`config.mk`:
```
export PLATFORM = asap7
export DESIGN_NAME = fetch_queue
export DESIGN_NICKNAME = d
export VERILOG_FILES = /design/src/rtl/fetch_queue_pkg.sv /design/src/rtl/fetch_queue_ctrl.sv /design/src/rtl/fetch_queue.sv
export SDC_FILE = /design/constraint.sdc
export NUM_CORES = 1
export LEC_CHECK = 0
export BUFFER_PORTS_ARGS = -buffer_cell BUFx4_ASAP7_75t_R
export CAP_MARGIN = 0
export CORE_MARGIN = 1
export CORE_UTILIZATION = 50
export CORNER = WC
export DETAILED_ROUTE_END_ITERATION = 8
export PLACE_DENSITY = 0.71
export RECOVER_POWER = 50
export SYNTH_ARGS = -nofsm -noshare
export SYNTH_HDL_FRONTEND = slang
export SYNTH_SLANG_ARGS = --single-unit
```
`constraint.sdc`:
```
# times in ps, capacitances in fF
create_clock -name Clk -period 490 [get_ports Clk]
set_clock_uncertainty 15 [all_clocks]
set_input_delay 24.5 -clock Clk [delete_from_list [all_inputs] [get_ports Clk]]
set_output_delay 24.5 -clock Clk [all_outputs]
set_load 1 [all_outputs]
```
`src/rtl/fetch_queue_pkg.sv`:
```
// rtl/fetch_queue_pkg.sv - shared fetch-entry type, width defaults and sizing helper
package fetch_queue_pkg;

  localparam int ADDR_WIDTH_DEF = 32;
  localparam int DATA_WIDTH_DEF = 32;
  localparam logic [31:0] NOP_INSTR = 32'h00000000;

  // Decode reuses this as its own input record.
  typedef struct packed {
    logic [ADDR_WIDTH_DEF-1:0] pc;
    logic [DATA_WIDTH_DEF-1:0] instr;
  } fetch_entry_t;

  // Occupancy counter must represent 0..depth inclusive.
  function automatic int count_width(input int depth);
    return $clog2(depth) + 1;
  endfunction

endpackage

```
`src/rtl/fetch_queue_ctrl.sv`:
```
// rtl/fetch_queue_ctrl.sv - pointers, occupancy and handshake generation for fetch_queue
module fetch_queue_ctrl
  import fetch_queue_pkg::*;
#(
  parameter int DEPTH = 4,
  parameter int PW    = $clog2(DEPTH),
  parameter int CW    = count_width(DEPTH)
) (
  input  logic          Clk,
  input  logic          Reset,
  input  logic          InValid,
  input  logic          OutReady,
  input  logic          Flush,
  output logic [PW-1:0] wr_ptr,
  output logic [PW-1:0] rd_ptr,
  output logic [CW-1:0] Count,
  output logic          InReady,
  output logic          OutValid,
  output logic          wr_en
);

  logic push;
  logic pop;

  // No fall-through: a full queue refuses even when the head leaves this cycle.
  assign InReady  = (Count != CW'(DEPTH)) & Reset;
  assign OutValid = (Count != '0);
  assign push     = InValid & InReady;
  assign pop      = OutValid & OutReady;
  assign wr_en    = push & ~Flush;

  always_ff @(posedge Clk or negedge Reset) begin
    if (!Reset) begin
      wr_ptr <= '0;
      rd_ptr <= '0;
      Count  <= '0;
    end else if (Flush) begin
      wr_ptr <= '0;
      rd_ptr <= '0;
      Count  <= '0;
    end else begin
      if (push) wr_ptr <= wr_ptr + PW'(1);
      if (pop)  rd_ptr <= rd_ptr + PW'(1);
      if (push && !pop)      Count <= Count + CW'(1);
      else if (pop && !push) Count <= Count - CW'(1);
    end
  end

endmodule

```
`src/rtl/fetch_queue.sv`:
```
// rtl/fetch_queue.sv - in-order {PC, instruction} buffer between instruction memory and decode
module fetch_queue
  import fetch_queue_pkg::*;
#(
  parameter int DEPTH      = 4,
  parameter int ADDR_WIDTH = ADDR_WIDTH_DEF,
  parameter int DATA_WIDTH = DATA_WIDTH_DEF
) (
  input  logic                       Clk,
  input  logic                       Reset,
  input  logic                       InValid,
  input  logic [ADDR_WIDTH-1:0]      InPC,
  input  logic [DATA_WIDTH-1:0]      InInstruction,
  output logic                       InReady,
  output logic                       OutValid,
  output logic [ADDR_WIDTH-1:0]      OutPC,
  output logic [DATA_WIDTH-1:0]      OutInstruction,
  input  logic                       OutReady,
  input  logic                       Flush,
  output logic [$clog2(DEPTH):0]     Count
);

  localparam int PW = $clog2(DEPTH);

  logic [PW-1:0]         wr_ptr;
  logic [PW-1:0]         rd_ptr;
  logic                  wr_en;
  logic [ADDR_WIDTH-1:0] pc_mem    [DEPTH];
  logic [DATA_WIDTH-1:0] instr_mem [DEPTH];

  fetch_queue_ctrl #(
    .DEPTH (DEPTH),
    .PW    (PW),
    .CW    (PW + 1)
  ) u_ctrl (
    .Clk      (Clk),
    .Reset    (Reset),
    .InValid  (InValid),
    .OutReady (OutReady),
    .Flush    (Flush),
    .wr_ptr   (wr_ptr),
    .rd_ptr   (rd_ptr),
    .Count    (Count),
    .InReady  (InReady),
    .OutValid (OutValid),
    .wr_en    (wr_en)
  );

  // Flush leaves storage intact; only reset scrubs it.
  always_ff @(posedge Clk or negedge Reset) begin
    if (!Reset) begin
      for (int i = 0; i < DEPTH; i++) begin
        pc_mem[i]    <= '0;
        instr_mem[i] <= DATA_WIDTH'(NOP_INSTR);
      end
    end else if (wr_en) begin
      pc_mem[wr_ptr]    <= InPC;
      instr_mem[wr_ptr] <= InInstruction;
    end
  end

  assign OutPC          = pc_mem[rd_ptr];
  assign OutInstruction = instr_mem[rd_ptr];

endmodule

```
==> key figures, run 1 <==
Critical path
  – Worst Setup SP: u_ctrl.rd_ptr[0]$_DFFE_PN0P_
  – Critical Path End: OutPC[12]
  – CP peak stage delay: 89 ps
  – Crit path max-delay family: buffers and inverters
  – Endpoint class of the critical path: output pin
  – CP max-delay cell: DFFASRHQNx1
  – WP buf/inv: 5
  – FF-to-FF setup slack: 17 ps
  – Worst r2r src: u_ctrl.wr_ptr[1]$_DFFE_PN0P_
  – Max FO, Critical Path: 8
  – CP Depth: 8
  – Top cell by count, worst path: BUFx12f
  – Worst Path Required: 451 ps
  – Setup crit start kind: flip-flop
  – Worst reg2reg path depth: 4
  – Worst path arrival time: 502 ps
  – Crit path kind: reg -> out
  – Critical R2R Capture: pc_mem[108]$_DFFE_PN0P_
  – CP cell instances: BUFx3, BUFx6f, BUFx12f, BUFx12f, NAND2x1, OA211x2, AO21x1, BUFx4f

Route
  – Highest Signal Layer: M5
  – Antenna viol nets, final: 0
  – Drt first pass iters: 4
  – M3 Routed Length: 2550 µm
  – Wire length on M4: 639 µm
  – Vias post-DR: 16417
  – Starting DRT DRC Count: 381
  – Drt wl/cell: 2.15 µm
  – Drt drc: 0
  – Vias per inst: 6.98
  – Routed wire length: 5070 µm
  – Wl on M2: 1770 µm

Synth
  – Synth cell types: 26
  – Syn Inst Count: 1538
  – Syn_area_per_cell: 0.135 µm²
  – Cell area after synthesis: 207 µm²
  – Ranking of synthesized cells by area: DFFASRHQNx1, AO21x1, AND4x1
  – Yosys top cell by area: DFFASRHQNx1
  – Seq/Total Area, Yosys: 0.481
  – Share of the synthesized area in the top cell type: 0.481
  – YS warnings: 1
  – Number of synthesized register bits: 263

Flow run
  – Max Cap Viol: 0

Placed design
  – Dpl ws: 34.2 ps
  – Placer Congestion: 0.538
  – Detailed placement HPWL: 2780 µm
  – Port bufs: 137
  – Placed cells: 1990

Timing
  – Final setup viols: 64
  – Final period util: 1.10
  – Final hold violations: 0
  – Rel. slew slack: -0.453
  – Tightest Pin Transition: 465 ps
  – Setup WS post-layout: -51.2 ps
  – Fin. max-slew vios: 122
  – Final min period: 541 ps
  – Unrepaired setup endpoints after global routing: true
  – Peak Freq: 1850 MHz

Finish
  – Commonest cells after routing, fill and taps aside: BUFx2, AO21x1, DFFASRHQNx1, TIEHIx1, INVx1
  – Layout area overhead: 27.8%
  – Non-filler cells, final: 2353
  – Share of cells above drive strength 1: 0.343
  – Most common cell after layout, fill and taps aside: BUFx2
  – Nets: 2254
  – Antenna cells: 0
  – Fill cells: 2256

Power and ir drop
  – Lkg Pwr: 2.97 µW
  – Pwr dens: 5430 nW/µm²
  – Maximum VDD drop: 2080 µV

Die
  – Initial Utilization: 0.504
  – CORE AREA: 411 µm²
  – # IOs: 138
  – Die Wd: 22.4 µm
  – Num rows: 75
  – Die Ht: 22.4 µm
  – Die ar.: 500 µm²

Clocking
  – Depth of the CTS H-tree: 2
  – CTS Buffer Depth: 3
  – Root Buffer: BUFx4
  – Clock tree sinks: 263
  – Clock slew at reported path FFs: 21 ps
  – CTS tree: done
  – Worst skew pair latency: 140 ps
  – Total CTS buffers: 35

Global route
  – Remaining global-route overflow: 0
  – Largest net degree at the start of global routing: 80
  – First-pass GRT wire length: 8060 µm
  – Total GRT Usage: 0.123
  – Vias in the first global route: 15525

Hold path
  – Hold/Removal Path Class: in -> reg

Run status
  – Status: finished, violations left
  – Violated checks: max-slew violations, negative setup slack
[worst min-delay path: stages]
cell	delay [ps]
BUFx2	19
BUFx4	33
AND2x2	36
AND2x2	36
AO221x1	34
INVx1	10
[worst min path at each step]
stage,startpoint,end,slack (ps),depth (start not counted)
final,InValid,u_ctrl.Count[2]$_DFFE_PN0P_,16,6
after floorplan,Reset,instr_mem[0]$_DFFE_PN0P_,-19,0
after global routing,InInstruction[21],instr_mem[53]$_DFFE_PN0P_,5,6
after global placement,Reset,instr_mem[9]$_DFFE_PN0P_,9,1
after detailed placement,Reset,instr_mem[9]$_DFFE_PN0P_,9,1
after CTS,InValid,u_ctrl.Count[2]$_DFFE_PN0P_,7,6
[per-layer routing]
metal	vias to the layer above	track usage
M1	6122	-
M2	8988	0.295
M3	1179	0.258
M4	128	0.0270
M5	0	0.0224
M6	0	0
M7	-	0
[cell usage after synthesis, drive strengths merged]
library cell,instances
NOR2,131
XNOR2,2
DFFASRHQN,263
BUF,137
NAND3,2
AND4,128
TIEHI,1
AOI21,2
NOR3,1
INV,265
AO221,1
OR3,4
OA211,68
OAI21,3
AO21,386
OA21,3
AND2,4
AND3,70
NAND2,67
[final cells by class]
class	count	area, µm²	area share
timing repair buffer	485	45.7	0.173
sequential	263	99.7	0.376
tap	150	4.37	0.0165
inverter	265	11.7	0.0441
multi-input combinational	872	83.6	0.315
clock inverter	4	0.306	0.00116
tie	263	11.5	0.0434
clock buffer	51	8.06	0.0304
[report_power, final]
group	switching, µW	leakage, µW	internal (µW)	total [µW]
clock network	179	0.154	246	425
logic	182	2.20	239	424
registers	56.4	0.617	534	591
total	418	2.97	1020	1440
[per-stage QoR]
| stage | util | hold WS, ps | total power, µW | setup TNS [ps] | cell area [µm²] |
|---|---|---|---|---|---|
| detailed placement | 0.556 | 9.24 | 964 | 0 | 229 |
| global route | 0.644 | 5.28 | 1490 | -3821 | 265 |
| global placement | 0.556 | 9.15 | 960 | 0 | 229 |
| CTS | 0.644 | 6.98 | 1440 | -2731 | 265 |
| finish | 0.644 | 15.8 | 1440 | -2426 | 265 |
| floorplan | - | -18.7 | 856 | 0 | 219 |
[sequential cells by signal, indices dropped and copies added (netlist names)]
| register | count |
|---|---|
| instr_mem | 128 |
| pc_mem | 128 |
| u_ctrl.Count | 3 |
| u_ctrl.rd_ptr | 2 |
| u_ctrl.wr_ptr | 2 |
[timing repair]
item	in CTS	in global routing
setup buffers	12	1
endpoints found under the setup margin	64	64
hold buffers	273	0
resized for setup	115	19
endpoints found under the hold margin	409	0
cloned	24	1
pin swaps	0	18
[cell families (layout without fill, tap and decap cells)]
kind of cell,after synthesis,count (layout),share of synthesized area
DFF,263,263,0.481
xor gates and xnor gates,2,2,0.00155
and+or+nand+nor,407,407,0.184
AOI/OAI and AO/OA,463,463,0.215
other,1,263,0.000211
buffers and inverters,402,805,0.119
Note: power is estimated with default switching activity, not from simulation.
==> run 2, diff against run 1 <==
--- a/config.mk
+++ b/config.mk
@@ -13,6 +13,7 @@
 export DETAILED_ROUTE_END_ITERATION = 8
 export PLACE_DENSITY = 0.71
 export RECOVER_POWER = 50
+export SKIP_CTS_REPAIR_TIMING = 1
 export SYNTH_ARGS = -nofsm -noshare
 export SYNTH_HDL_FRONTEND = slang
 export SYNTH_SLANG_ARGS = --single-unit
==> run 2 against run 1 <==
  * The flow still finishes with violations (max-slew violations, negative setup slack)
  * Critical path type unchanged
  * Fmax fell by 2.0%
  * Via count fell by 1.9%
  * Utilization fell by 1.3 points
  * Register-to-register slack improved by 2 ps
  * Count of clock-buffer cells in the layout did not move
  * Critical endpoint is now OutInstruction[7]
  * Routed wire length fell by 5.7%
  * Clock power barely moved
  * Die area did not move
  * Sequential power barely moved
  * Sequential share of layout area rose by 0.79 points
  * Final cell count fell by 0.76%
  * Setup slack got worse by 11 ps
==> key figures, run 2 (synthesis results as in run 1) <==
Critical path
  – CP cell instances: BUFx10, BUFx12f, NAND2x1, OA211x2, AO21x1, BUFx4
  – Endpoint class of the critical path: output pin
  – CP max-delay cell: DFFASRHQNx1
  – Max FO, Critical Path: 37 (+29)
  – Worst Path Required: 451 ps (about the same)
  – Crit path kind: reg -> out
  – CP peak stage delay: 108 ps (+19 ps)
  – Worst path arrival time: 513 ps (+11 ps)
  – Setup crit start kind: flip-flop
  – FF-to-FF setup slack: 19 ps (+2 ps)

Die
  – Die Ht: 22.4 µm (unchanged)
  – Die Wd: 22.4 µm (unchanged)
  – # IOs: 138 (unchanged)
  – Num rows: 75 (unchanged)
  – CORE AREA: 411 µm² (unchanged)
  – Initial Utilization: 0.504 (unchanged)
  – Die ar.: 500 µm² (unchanged)

Finish
  – Layout area overhead: 25.2%
  – Area of the multi-input gates: 82.9 µm² (-0.77%)
  – Final Util: 0.631 (-0.0132)
  – Finished Cell Area: 259 µm² (-2.0%)
  – Most common cell after layout, fill and taps aside: BUFx2
  – Antenna cells: 0 (unchanged)
  – Nets: 2236 (-0.80%)
  – Storage cell area: 99.7 µm² (unchanged)
  – Non-filler cells, final: 2335 (-0.76%)
  – Top Registers: instr_mem (128), pc_mem (128), u_ctrl.Count (3)
  – Share of cells above drive strength 1: 0.333 (-0.0104)
  – Fill cells: 2271 (+0.66%)
  – Commonest cells after routing, fill and taps aside: BUFx2, AO21x1, DFFASRHQNx1, TIEHIx1, INVx1

Flow run
  – Max Cap Viol: 0 (unchanged)

Route
  – Starting DRT DRC Count: 313 (-18%)
  – Routed wire length: 4780 µm (-5.7%)
  – Antenna viol nets, final: 0 (unchanged)
  – Drt drc: 0 (unchanged)
  – Vias per inst: 6.90 (-1.1%)
  – Drt first pass iters: 4 (unchanged)
  – Vias post-DR: 16107 (-1.9%)
  – Drt wl/cell: 2.05 µm (-5.0%)

Run status
  – Status: finished, violations left
  – Violated checks: max-slew violations, negative setup slack

Hold path
  – Hold/Removal Path Class: in -> reg

Timing
  – Fin. max-slew vios: 122 (unchanged)
  – Final hold slack: 15.3 ps (-0.443 ps)
  – Unrepaired setup endpoints after global routing: true
  – Setup WS post-layout: -62.4 ps (-11.2 ps)
  – Final hold violations: 0 (unchanged)
  – Peak Freq: 1810 MHz (-2.0%)
  – Final period util: 1.13 (+0.0228)
  – Final setup viols: 64 (unchanged)
  – Final min period: 552 ps (+11.2 ps)
  – Tightest Pin Transition: 446 ps (-19.0 ps)
  – Rel. slew slack: -0.394 (+0.0594)

Clocking
  – Depth of the CTS H-tree: 2 (unchanged)
  – Clock tree sinks: 263 (unchanged)
  – Clock slew at reported path FFs: 22 ps (about the same)
  – Root Buffer: BUFx4
  – CTS tree: done
  – CTS Buffer Depth: 3 (unchanged)
  – Worst skew pair latency: 140 ps (about the same)
  – Total CTS buffers: 35 (unchanged)

Global route
  – Remaining global-route overflow: 0 (unchanged)
  – First-pass GRT wire length: 7130 µm (-12%)
  – Total GRT Usage: 0.109 (-0.0148)
  – Largest net degree at the start of global routing: 80 (unchanged)
  – Vias in the first global route: 13653 (-12%)

Power and ir drop
  – Maximum VDD drop: 2040 µV (-1.6%)
  – Lkg Pwr: 2.81 µW (-5.3%)
  – Pwr dens: 5470 nW/µm² (+0.73%)
  – Design Power: 1420 µW (-1.3%)

Placed design
  – Cell area after placement: 229 µm² (unchanged)
  – Port bufs: 137 (unchanged)
  – Detailed placement HPWL: 2780 µm (unchanged)
  – Placer Congestion: 0.538 (unchanged)
  – Placed cells: 1990 (unchanged)
run 2: power by group:
group          switching, µW  internal [µW]  total, µW  leakage (µW)
registers               55.0            534        590         0.617
clock network            179            246        425         0.154
logic                    175            229        406          2.04
run 2: final timing paths:
kind / endpoint / cells after the start / startpoint
max: OutInstruction[7] / 6 / u_ctrl.rd_ptr[0]$_DFFE_PN0P_
min: pc_mem[58]$_DFFE_PN0P_ / 6 / InPC[26]
max reg2reg: pc_mem[108]$_DFFE_PN0P_ / 4 / u_ctrl.wr_ptr[1]$_DFFE_PN0P_
min reg2reg: instr_mem[106]$_DFFE_PN0P_ / 2 / instr_mem[106]$_DFFE_PN0P_
max in group asynchronous: instr_mem[120]$_DFFE_PN0P_ / 6 / Reset
min in group asynchronous: instr_mem[9]$_DFFE_PN0P_ / 6 / Reset
run 2: critical path, delay by kind of cell, from the launching register on:
family,cells,cell delay (ps)
buf+inv,3,138
flops,1,108
compound gates,2,89
simple gates,1,20
run 2: stage by stage:
stage / TNS, ps / setup WS (ps)
final: -3169 / -62.4
after global routing: -4536 / -84.8
after CTS: -4784 / -87.2
after detailed placement: 0 / 34.2
after global placement: 0 / 37.1
after floorplan: 0 / 83.0
run 2: layer usage:
| metal | up-vias | wire length (µm) | GRT usage |
|---|---|---|---|
| M1 | 6086 | - | - |
| M2 | 8792 | 1710 | 0.265 |
| M3 | 1097 | 2400 | 0.219 |
| M4 | 130 | 565 | 0.0269 |
| M5 | 2 | 106 | 0.0219 |
| M6 | 0 | 0 | 0 |
| M7 | - | 0 | 0 |
run 2: area by class of cell:
| cell class | count | share of cell area |
|---|---|---|
| multi-input cells | 872 | 0.320 |
| flip-flops and latches | 263 | 0.384 |
| repair buffers | 467 | 0.158 |
| well taps | 150 | 0.0169 |
| inverters | 265 | 0.0450 |
| tie cells | 263 | 0.0443 |
| clock buffers | 51 | 0.0311 |
| clock inverters | 4 | 0.00118 |
==> run 3, diff against run 2 <==
--- a/config.mk
+++ b/config.mk
@@ -6,11 +6,11 @@
 export NUM_CORES = 1
 export LEC_CHECK = 0
 export BUFFER_PORTS_ARGS = -buffer_cell BUFx4_ASAP7_75t_R
-export CAP_MARGIN = 0
 export CORE_MARGIN = 1
 export CORE_UTILIZATION = 50
 export CORNER = WC
 export DETAILED_ROUTE_END_ITERATION = 8
+export MAX_ROUTING_LAYER = M5
 export PLACE_DENSITY = 0.71
 export RECOVER_POWER = 50
 export SKIP_CTS_REPAIR_TIMING = 1
==> run 3 against run 2 <==
  * The flow still finishes with violations (max-slew violations, negative setup slack)
  * Worst hold slack better by 1.2 ps
  * Setup slack gained 4.2 ps
  * Routed wire length down 0.96%
  * Critical path depth did not move
  * Fmax increased by 0.77%
  * Clock power is 3% lower
  * Sequential share of layout area about the same
  * Non-clock buffer count down 3
  * Design area barely moved
  * Total power shrank 0.92%
  * First-iteration DRC count is 23% higher
==> key figures, run 3 (synthesis results as in run 1) <==
Timing
  – Final period util: 1.12 (-0.00865)
  – Unrepaired setup endpoints after global routing: true
  – Setup TNS: -2869 ps (+300 ps)
  – Peak Freq: 1820 MHz (+0.77%)
  – Final min period: 548 ps (-4.24 ps)
  – Fin. max-slew vios: 164 (+34%)
  – Tightest Pin Transition: 476 ps (+29.9 ps)
  – Setup WS post-layout: -58.1 ps (+4.24 ps)
  – Final hold slack: 16.6 ps (+1.24 ps)
  – Final hold violations: 0 (unchanged)
  – Final setup viols: 64 (unchanged)
  – Rel. slew slack: -0.487 (-0.0935)

Critical path
  – Worst path arrival time: 509 ps (-4 ps)
  – Endpoint class of the critical path: output pin
  – Worst Path Required: 451 ps (about the same)
  – Crit path kind: reg -> out
  – Critical R2R Capture: instr_mem[127]$_DFFE_PN0P_
  – Max FO, Critical Path: 26 (-30%)
  – Worst reg2reg path depth: 4 (unchanged)
  – FF-to-FF setup slack: 6 ps (-13 ps)
  – Worst r2r src: u_ctrl.wr_ptr[1]$_DFFE_PN0P_
  – Setup crit start kind: flip-flop

Die
  – CORE AREA: 411 µm² (unchanged)
  – Initial Utilization: 0.504 (unchanged)
  – Num rows: 75 (unchanged)
  – Die Wd: 22.4 µm (unchanged)
  – # IOs: 138 (unchanged)
  – Die Ht: 22.4 µm (unchanged)
  – Die ar.: 500 µm² (unchanged)

Clocking
  – CTS Buffer Depth: 3 (unchanged)
  – Clock slew at reported path FFs: 22 ps (about the same)
  – Depth of the CTS H-tree: 2 (unchanged)
  – Total CTS buffers: 35 (unchanged)
  – Root Buffer: BUFx4
  – CTS tree: done
  – Worst skew pair latency: 137 ps (-3 ps)
  – Clock tree sinks: 263 (unchanged)

Power and ir drop
  – Sequential share of power: 0.419 (+0.004)
  – Combinational Power Share: 0.288 (+0.002)
  – Design Power: 1410 µW (-0.92%)
  – P_int: 1000 µW (-0.75%)
  – Maximum VDD drop: 2030 µV (-0.90%)
  – Clock share of power: 0.293 (-0.006)
  – Sw Pwr: 403 µW (-1.4%)
  – Switching share of power: 0.286 (-0.00132)
  – Pwr dens: 5420 nW/µm² (-0.91%)
  – Lkg Pwr: 2.84 µW (+0.86%)

Global route
  – Largest net degree at the start of global routing: 80 (unchanged)
  – Remaining global-route overflow: 0 (unchanged)
  – Vias in the first global route: 13608 (-0.33%)
  – Total GRT Usage: 0.140 (+0.0312)
  – First-pass GRT wire length: 7090 µm (-0.52%)

Finish
  – Nets: 2234 (-0.089%)
  – Share of cells above drive strength 1: 0.332 (about the same)
  – Layout area overhead: 25.2% (about the same)
  – Antenna cells: 0 (unchanged)
  – Commonest cells after routing, fill and taps aside: BUFx2, AO21x1, DFFASRHQNx1, TIEHIx1, INVx1
  – Top Registers: instr_mem (128), pc_mem (128), u_ctrl.Count (3)
  – Most common cell after layout, fill and taps aside: BUFx2
  – Finished Cell Area: 259 µm² (about the same)
  – Non-filler cells, final: 2334 (-0.043%)

Hold path
  – Hold/Removal Path Class: in -> async

Flow run
  – Max Cap Viol: 0 (unchanged)

Route
  – Antenna viol nets, final: 0 (unchanged)
  – Vias per inst: 6.84 (-0.84%)
  – Drt drc: 0 (unchanged)
  – Drt first pass iters: 4 (unchanged)
  – Starting DRT DRC Count: 386 (+23%)
  – Vias post-DR: 15965 (-0.88%)
  – Routed wire length: 4730 µm (-0.96%)
  – Drt wl/cell: 2.03 µm (-0.92%)

Run status
  – Status: finished, violations left
  – Violated checks: max-slew violations, negative setup slack

Placed design
  – Detailed placement HPWL: 2750 µm (-1.0%)
  – Port bufs: 137 (unchanged)
  – Placer Congestion: 0.601 (+12%)
  – Placed cells: 1992 (+0.10%)
  – Cell area after placement: 229 µm² (about the same)
[run 3: area by class of cell]
class	instances	area [µm²]
timing repair inverter	1	0.0583
tap	150	4.37
timing repair buffer	464	41.1
multi-input combinational	872	82.9
fill	2281	152
clock buffer	55	8.06
clock inverter	1	0.0729
tie	263	11.5
sequential	263	99.7
inverter	265	11.7
[run 3: per-stage QoR]
| step | setup WS [ps] | utilization |
|---|---|---|
| floorplan | 83.0 | - |
| global placement | 38.1 | 0.556 |
| detailed placement | 35.8 | 0.556 |
| CTS | -85.7 | 0.576 |
| global route | -78.6 | 0.631 |
| finish | -58.1 | 0.631 |
[run 3: worst max-delay path by stage]
| stage | from | to | slack (ps) | cells past startpoint |
|---|---|---|---|---|
| finish | u_ctrl.rd_ptr[0]$_DFFE_PN0P_ | OutPC[16] | -58 | 6 |
| global route | u_ctrl.rd_ptr[0]$_DFFE_PN0P_ | OutInstruction[30] | -79 | 6 |
| CTS | u_ctrl.rd_ptr[0]$_DFFE_PN0P_ | OutPC[10] | -86 | 6 |
| detailed placement | u_ctrl.wr_ptr[1]$_DFFE_PN0P_ | pc_mem[106]$_DFFE_PN0P_ | 36 | 4 |
| global placement | u_ctrl.wr_ptr[1]$_DFFE_PN0P_ | pc_mem[77]$_DFFE_PN0P_ | 38 | 4 |
| floorplan | u_ctrl.Count[0]$_DFFE_PN0P_ | instr_mem[127]$_DFFE_PN0P_ | 83 | 8 |
[run 3: layer usage]
| layer | global-route usage | wire length, µm | up-vias | share of wire |
|---|---|---|---|---|
| M1 | - | - | 6083 | - |
| M2 | 0.268 | 1750 | 8801 | 0.37 |
| M3 | 0.213 | 2360 | 957 | 0.50 |
| M4 | 0.0247 | 514 | 124 | 0.11 |
| M5 | 0.0204 | 111 | 0 | 0.023 |
| M6 | - | 0 | 0 | 0 |
| M7 | - | 0 | - | 0 |
[run 3: worst max-delay path, stage by stage, from the launching register on]
cell and delay [ps]:
DFFASRHQNx1 103, BUFx10 57, BUFx10 51, NAND2x1 18, OA211x2 53, AO21x1 36
BUFx4 42
[run 3: power groups by stage]
stage	clock network [µW]	logic, µW	registers [µW]
final	412	406	589
after global routing	433	429	595
after CTS	415	369	589
after detailed placement	0	367	597
after global placement	0	364	596
after floorplan	0	266	590
